<file path="config.mk">
export PLATFORM = asap7
export DESIGN_NAME = cluster_pwr_seq
export DESIGN_NICKNAME = d
export VERILOG_FILES = /design/src/rtl/cluster_pwr_seq.sv
export SDC_FILE = /design/constraint.sdc
export NUM_CORES = 1
export LEC_CHECK = 0
export ABC_CLOCK_PERIOD_IN_PS = 210
export BUFFER_PORTS_ARGS = -buffer_cell BUFx2_ASAP7_75t_R
export CORE_ASPECT_RATIO = 1.5
export CORE_MARGIN = 1.5
export CORE_UTILIZATION = 54
export CORNER = BC
export DETAILED_ROUTE_END_ITERATION = 8
export PLACE_DENSITY_LB_ADDON = 0.2
export SLEW_MARGIN = 15
export SYNTH_ARGS = -nofsm -noshare
export SYNTH_HDL_FRONTEND = slang
export SYNTH_SLANG_ARGS = --single-unit
export TNS_END_PERCENT = 50
</file>
<file path="constraint.sdc">
# times in ps, capacitances in fF
create_clock -name clk_i -period 210 [get_ports clk_i]
set_input_delay 42 -clock clk_i [delete_from_list [all_inputs] [get_ports clk_i]]
set_output_delay 42 -clock clk_i [all_outputs]
set_load 1 [all_outputs]
</file>
<file path="src/rtl/cluster_pwr_seq.sv">
// rtl/cluster_pwr_seq.sv - cluster power/boot sequencer
//
// Steps the cluster through power-up, clock start, reset release, isolation
// release and run. On power-off it drains the cluster, then re-asserts reset
// and removes the clock and power. Commands arrive over a valid/ready
// handshake. Ready is high only in OFF and RUN.
//
// Ports:
//   clk_i, rst_i             clock, synchronous active-high reset
//   cmd_valid_i/cmd_ready_o  command handshake
//   cmd_on_i                 1 = power on, 0 = power off
//   cmd_boot_addr_i          boot address, latched on an accepted power-on
//   cluster_busy_i           cluster busy, observed only while draining
//   cluster_*_o              registered cluster control outputs
//   done_o                   one-cycle pulse on command completion
//   timeout_o                sticky drain-timeout flag
//   state_o                  current state encoding
module cluster_pwr_seq #(
    parameter int unsigned PWR_UP_CYCLES    = 16,
    parameter int unsigned RST_CYCLES       = 8,
    parameter int unsigned ISO_CYCLES       = 4,
    parameter int unsigned BUSY_IDLE_CYCLES = 4,
    parameter int unsigned DRAIN_TIMEOUT    = 1024,
    parameter int unsigned PWR_DN_CYCLES    = 16
) (
    input  logic        clk_i,
    input  logic        rst_i,
    input  logic        cmd_valid_i,
    output logic        cmd_ready_o,
    input  logic        cmd_on_i,
    input  logic [63:0] cmd_boot_addr_i,
    input  logic        cluster_busy_i,
    output logic        cluster_pow_o,
    output logic        cluster_byp_o,
    output logic        cluster_clk_en_o,
    output logic        cluster_rstn_o,
    output logic        cluster_fetch_enable_o,
    output logic [63:0] cluster_boot_addr_o,
    output logic        done_o,
    output logic        timeout_o,
    output logic [2:0]  state_o
);

    typedef enum logic [2:0] {
        ST_OFF        = 3'd0,
        ST_PWR_UP     = 3'd1,
        ST_CLK_EN     = 3'd2,
        ST_RST_REL    = 3'd3,
        ST_RUN        = 3'd4,
        ST_DRAIN      = 3'd5,
        ST_RST_ASSERT = 3'd6,
        ST_PWR_DN     = 3'd7
    } state_e;

    localparam int unsigned M0 = (PWR_UP_CYCLES > RST_CYCLES) ? PWR_UP_CYCLES : RST_CYCLES;
    localparam int unsigned M1 = (ISO_CYCLES > BUSY_IDLE_CYCLES) ? ISO_CYCLES : BUSY_IDLE_CYCLES;
    localparam int unsigned M2 = (DRAIN_TIMEOUT > PWR_DN_CYCLES) ? DRAIN_TIMEOUT : PWR_DN_CYCLES;
    localparam int unsigned M3 = (M0 > M1) ? M0 : M1;
    localparam int unsigned MAX_P = (M3 > M2) ? M3 : M2;
    localparam int W = $clog2(MAX_P + 1);

    localparam logic [W-1:0] PWR_UP_LD = W'(PWR_UP_CYCLES - 1);
    localparam logic [W-1:0] RST_LD    = W'(RST_CYCLES - 1);
    localparam logic [W-1:0] ISO_LD    = W'(ISO_CYCLES - 1);
    localparam logic [W-1:0] PWR_DN_LD = W'(PWR_DN_CYCLES - 1);
    localparam logic [W-1:0] IDLE_LAST = W'(BUSY_IDLE_CYCLES - 1);
    localparam logic [W-1:0] TMO_LAST  = W'(DRAIN_TIMEOUT - 1);

    state_e        state_q, state_d;
    logic [W-1:0]  cnt_q, cnt_d;
    logic [W-1:0]  idle_q, idle_d;
    logic [W-1:0]  tmo_q, tmo_d;
    logic [63:0]   boot_q, boot_d;
    logic          done_q, done_d;
    logic          timeout_q, timeout_d;
    // {pow, byp, clk_en, rstn, fetch_en}
    logic [4:0]    out_q, out_d;
    logic          accept;
    logic          cnt_zero;

    assign cmd_ready_o = (state_q == ST_OFF) || (state_q == ST_RUN);
    assign accept      = cmd_valid_i && cmd_ready_o;
    assign cnt_zero    = (cnt_q == '0);

    always_comb begin
        state_d   = state_q;
        cnt_d     = cnt_zero ? cnt_q : cnt_q - 1'b1;
        idle_d    = idle_q;
        tmo_d     = tmo_q;
        boot_d    = boot_q;
        done_d    = 1'b0;
        timeout_d = timeout_q;
        case (state_q)
            ST_OFF: begin
                if (accept) begin
                    if (cmd_on_i) begin
                        boot_d    = cmd_boot_addr_i;
                        timeout_d = 1'b0;
                        state_d   = ST_PWR_UP;
                        cnt_d     = PWR_UP_LD;
                    end else begin
                        done_d = 1'b1;
                    end
                end
            end
            ST_PWR_UP: if (cnt_zero) begin
                state_d = ST_CLK_EN;
                cnt_d   = RST_LD;
            end
            ST_CLK_EN: if (cnt_zero) begin
                state_d = ST_RST_REL;
                cnt_d   = ISO_LD;
            end
            ST_RST_REL: if (cnt_zero) begin
                state_d = ST_RUN;
                done_d  = 1'b1;
            end
            ST_RUN: begin
                if (accept) begin
                    if (cmd_on_i) begin
                        done_d = 1'b1;
                    end else begin
                        state_d = ST_DRAIN;
                        idle_d  = '0;
                        tmo_d   = '0;
                    end
                end
            end
            ST_DRAIN: begin
                idle_d = cluster_busy_i ? '0 : idle_q + 1'b1;
                tmo_d  = tmo_q + 1'b1;
                // Idle completion takes priority over a coincident timeout.
                if (!cluster_busy_i && (idle_q == IDLE_LAST)) begin
                    state_d = ST_RST_ASSERT;
                    cnt_d   = RST_LD;
                end else if (tmo_q == TMO_LAST) begin
                    state_d   = ST_RST_ASSERT;
                    cnt_d     = RST_LD;
                    timeout_d = 1'b1;
                end
            end
            ST_RST_ASSERT: if (cnt_zero) begin
                state_d = ST_PWR_DN;
                cnt_d   = PWR_DN_LD;
            end
            ST_PWR_DN: if (cnt_zero) begin
                state_d = ST_OFF;
                done_d  = 1'b1;
            end
            default: state_d = ST_OFF;
        endcase
    end

    // Outputs are decoded from the next state and registered, so they change
    // on the same edge as state_o.
    always_comb begin
        out_d = 5'b01000;
        case (state_d)
            ST_OFF:        out_d = 5'b01000;
            ST_PWR_UP:     out_d = 5'b11000;
            ST_CLK_EN:     out_d = 5'b11100;
            ST_RST_REL:    out_d = 5'b11110;
            ST_RUN:        out_d = 5'b10111;
            ST_DRAIN:      out_d = 5'b10110;
            ST_RST_ASSERT: out_d = 5'b11100;
            ST_PWR_DN:     out_d = 5'b11000;
            default:       out_d = 5'b01000;
        endcase
    end

    always_ff @(posedge clk_i) begin
        if (rst_i) begin
            state_q   <= ST_OFF;
            cnt_q     <= '0;
            idle_q    <= '0;
            tmo_q     <= '0;
            boot_q    <= '0;
            done_q    <= 1'b0;
            timeout_q <= 1'b0;
            out_q     <= 5'b01000;
        end else begin
            state_q   <= state_d;
            cnt_q     <= cnt_d;
            idle_q    <= idle_d;
            tmo_q     <= tmo_d;
            boot_q    <= boot_d;
            done_q    <= done_d;
            timeout_q <= timeout_d;
            out_q     <= out_d;
        end
    end

    assign cluster_pow_o          = out_q[4];
    assign cluster_byp_o          = out_q[3];
    assign cluster_clk_en_o       = out_q[2];
    assign cluster_rstn_o         = out_q[1];
    assign cluster_fetch_enable_o = out_q[0];
    assign cluster_boot_addr_o    = boot_q;
    assign done_o                 = done_q;
    assign timeout_o              = timeout_q;
    assign state_o                = state_q;

endmodule
</file>
==> results.py <==
metrics = {
    "die": {
        "io_pins": 144,
        "start_util_pct": 54.95,
        "rows": 51,
        "die_w_um": 12.31,
        "dieArea_sq_um": 209.0,
        "dieHeight_um": 16.97,
        "core_area_sq_um": 127.9,
    },
    "hold_path": {
        "worstHoldPathType": "primary input to flop",
        "hold_path.startpoint": "cmd_boot_addr_i[49]",
    },
    "sta": {
        "hold_violations": 0,
        "worst_pin_slew_ps": 82.91,
        "slew_viol_final": 0,
        "hold_slack_ps": 7.554,
        "relSlewSlack_pct": 74.09,
        "setup_viol": 0,
        "rsz0062_at_grt": "false",
        "setup_ws_ps": 10.23,
        "fmax_mhz": 5006,
        "period_needed_ps": 199.8,
        "setup_tns_ps": 0,
        "finalCritPeriodShare_pct": 95.13,
        "fin_worst_skew_ps": 4.553,
    },
    "place": {
        "dpl.hpwl_mm": 1.140,
        "place_congestion": 0.5489,
        "dp_slack_ps": 20.38,
        "portBuffers": 143,
    },
    "power": {
        "internal-power_uw": 1579,
        "pwr-share-clk_pct": 18.2,
        "p_seq_share_pct": 45.7,
        "power.share.combinational_pct": 36.1,
        "p_sw_share_pct": 32.86,
        "p_leak_uw": 0.05320,
        "ir_drop_mv": 8.862,
        "power_switching_uw": 773.1,
        "p_total_uw": 2352,
        "powerDensity_nw_per_um2": 27460,
    },
    "logic_synthesis": {
        "synth_top_area_share_pct": 44.40,
        "synth_most_common_cell": "DFFHQNx1",
        "syn_area_sq_um": 70.28,
        "synth_xor_area_share_pct": 1.141,
        "syn_avg_cell_area_sq_um": 0.1294,
        "netlist_instances": 543,
        "seq_area_frac_synth_pct": 44.40,
        "synthDistinctLibCells": 35,
        "ys_warn_count": 1,
        "synthTopCellsByCount": "107 x DFFHQNx1, 91 x INVx1, 84 x NAND2x1",
        "ys.flop_type": "DFFHQNx1",
        "synth_comb_area_leader": "compound AO/OA/AOI/OAI gates",
        "syn_nets": 612,
        "async_reset_ff_share_pct": 0,
        "yosys-top-cells-area": "DFFHQNx1 44%, OA211x2 12%, NAND2x1 10%",
        "yosysTopAreaCell": "DFFHQNx1",
        "ys_seq_elements": 107,
        "synth_compound_area_share_pct": 23.17,
        "synth-simple-area-share_pct": 22.39,
        "synthAdderAreaFrac_pct": 0,
    },
    "detailed_routing": {
        "drtIter0Drc": 156,
        "wl_m2_um": 517,
        "vias": 5126,
        "wirelength_mm": 1.476,
        "wl_m3_um": 707,
        "drt.antenna.violating_nets": 0,
        "viasPerCell": 6.440,
        "wire_per_inst_um": 1.854,
        "dr.pass1.iters": 4,
        "drc": 0,
        "m4WireLength_um": 147,
    },
    "cts": {
        "clock-sinks": 107,
        "ctsHoldBuffers": 0,
        "htree_num_levels": 3,
        "cts_setup_buffers": 0,
        "clk_root_buffer_cell": "BUFx4",
        "cts_buffers": 9,
        "worstSkewPairLatency_ps": 51,
        "cts_buffer_depth": 2,
        "clk_pin_slew_ps": 27,
        "cts_tree": "built",
    },
    "global_route": {
        "grt_pass1_vias": 5010,
        "overflow": 0,
        "grt_max_degree": 49,
        "grt_first_pass_wirelength_mm": 2.363,
        "grtUsageTotal_pct": 8.599,
    },
    "worst_setup_path": {
        "cp.arrival_ps": 158,
        "worst_setup_path_startpoint": "state_o[2]",
        "worst-path-max-fanout": 10,
        "end_kind": "primary output",
        "r2r_start": "tmo_q[3]",
        "start_kind": "flop",
        "crit_type": "flop to primary output",
        "required_ps": 168,
    },
    "flow_run": {
        "drv_cap": 0,
    },
    "layout": {
        "area_growth_syn_to_layout_pct": 21.89,
        "drive_above_1_share_pct": 44.96,
        "fill_cells": 706,
        "final_nets": 758,
        "diodes": 0,
    },
    "status": {
        "status": "complete, no violations",
    },
}
==> worst max-delay path, cell delays in order (launching register included) <==
cell      delay [ps]
DFFHQNx1          45
BUFx3             26
INVx3             16
BUFx2             18
==> final timing paths <==
path / to / slack (ps) / depth (start not counted)
hold reg to reg: cnt_q[10] / 43 / 2
setup / recovery: state_o[2] / 10 / 3
hold / removal: cluster_boot_addr_o[49] / 8 / 2
setup reg to reg: cnt_q[4] / 20 / 5
==> power groups by stage <==
| stage | clock [uW] | combinational, uW | sequential [uW] |
|---|---|---|---|
| after floorplan | 0 | 633 | 1110 |
| after global placement | 0 | 843 | 1100 |
| after detailed placement | 0 | 850 | 1110 |
| after CTS | 433 | 855 | 1070 |
| after global routing | 453 | 893 | 1080 |
| final | 428 | 850 | 1070 |
==> flip-flops by register name (all words and copies together), names as in the netlist <==
name and flops:
out_q 5, idle_q 11, done_o 1, cnt_q 11
tmo_q 11, timeout_o 1, state_o 3, cluster_boot_addr_o 64
==> repair_timing <==
action / CTS / global route
hold endpoints to repair: 0 / 0
gates resized for setup: 1 / 1
setup endpoints to repair: 1 / 1
==> final cells by class <==
| cell class | count | area [sq um] | share of cell area [%] |
|---|---|---|---|
| clock buffer | 10 | 0.9914 | 1.157 |
| clock inverter | 6 | 0.9185 | 1.072 |
| inverter | 91 | 4.010 | 4.681 |
| multi-input combinational | 314 | 32.95 | 38.47 |
| sequential | 107 | 31.20 | 36.43 |
| tap | 102 | 2.974 | 3.472 |
| timing repair buffer | 166 | 12.61 | 14.72 |
==> stage by stage <==
stage / std cells / utilization (%) / instance area (sq um)
detailed placement: 780 / 65.46 / 83.72
global route: 796 / 66.97 / 85.66
global placement: 780 / 65.46 / 83.72
floorplan: 543 / - / 70.28
CTS: 796 / 66.96 / 85.64
finish: 796 / 66.97 / 85.66
==> layer usage <==
metal / global-route usage, % / share of wire [%] / vias up
M1: - / - / 2096
M2: 18.04 / 35 / 2654
M3: 17.42 / 48 / 284
M4: 2.702 / 10 / 92
M5: 3.861 / 7.0 / 0
M6: 0 / 0 / 0
M7: 0 / 0 / -
==> kinds of logic (layout without fill, tap and decap cells) <==
kind of cell / Yosys count / in the layout
buffers and inverters: 122 / 273
and+or+nand+nor: 168 / 168
DFF: 107 / 107
xor gates and xnor gates: 5 / 5
AOI/OAI and AO/OA: 141 / 141
==> layout by cell type, fill, tap and decap left out, drive strengths merged, types with 10 or more instances in the layout <==
cell,n
OA211,75
NOR2,13
AOI21,19
AO21,13
AND2,18
OR3,16
OA21,14
AND3,10
NAND2,84
OAI21,10
DFFHQN,107
INV,96
BUF,176
Power figures use the tool's default switching activity.
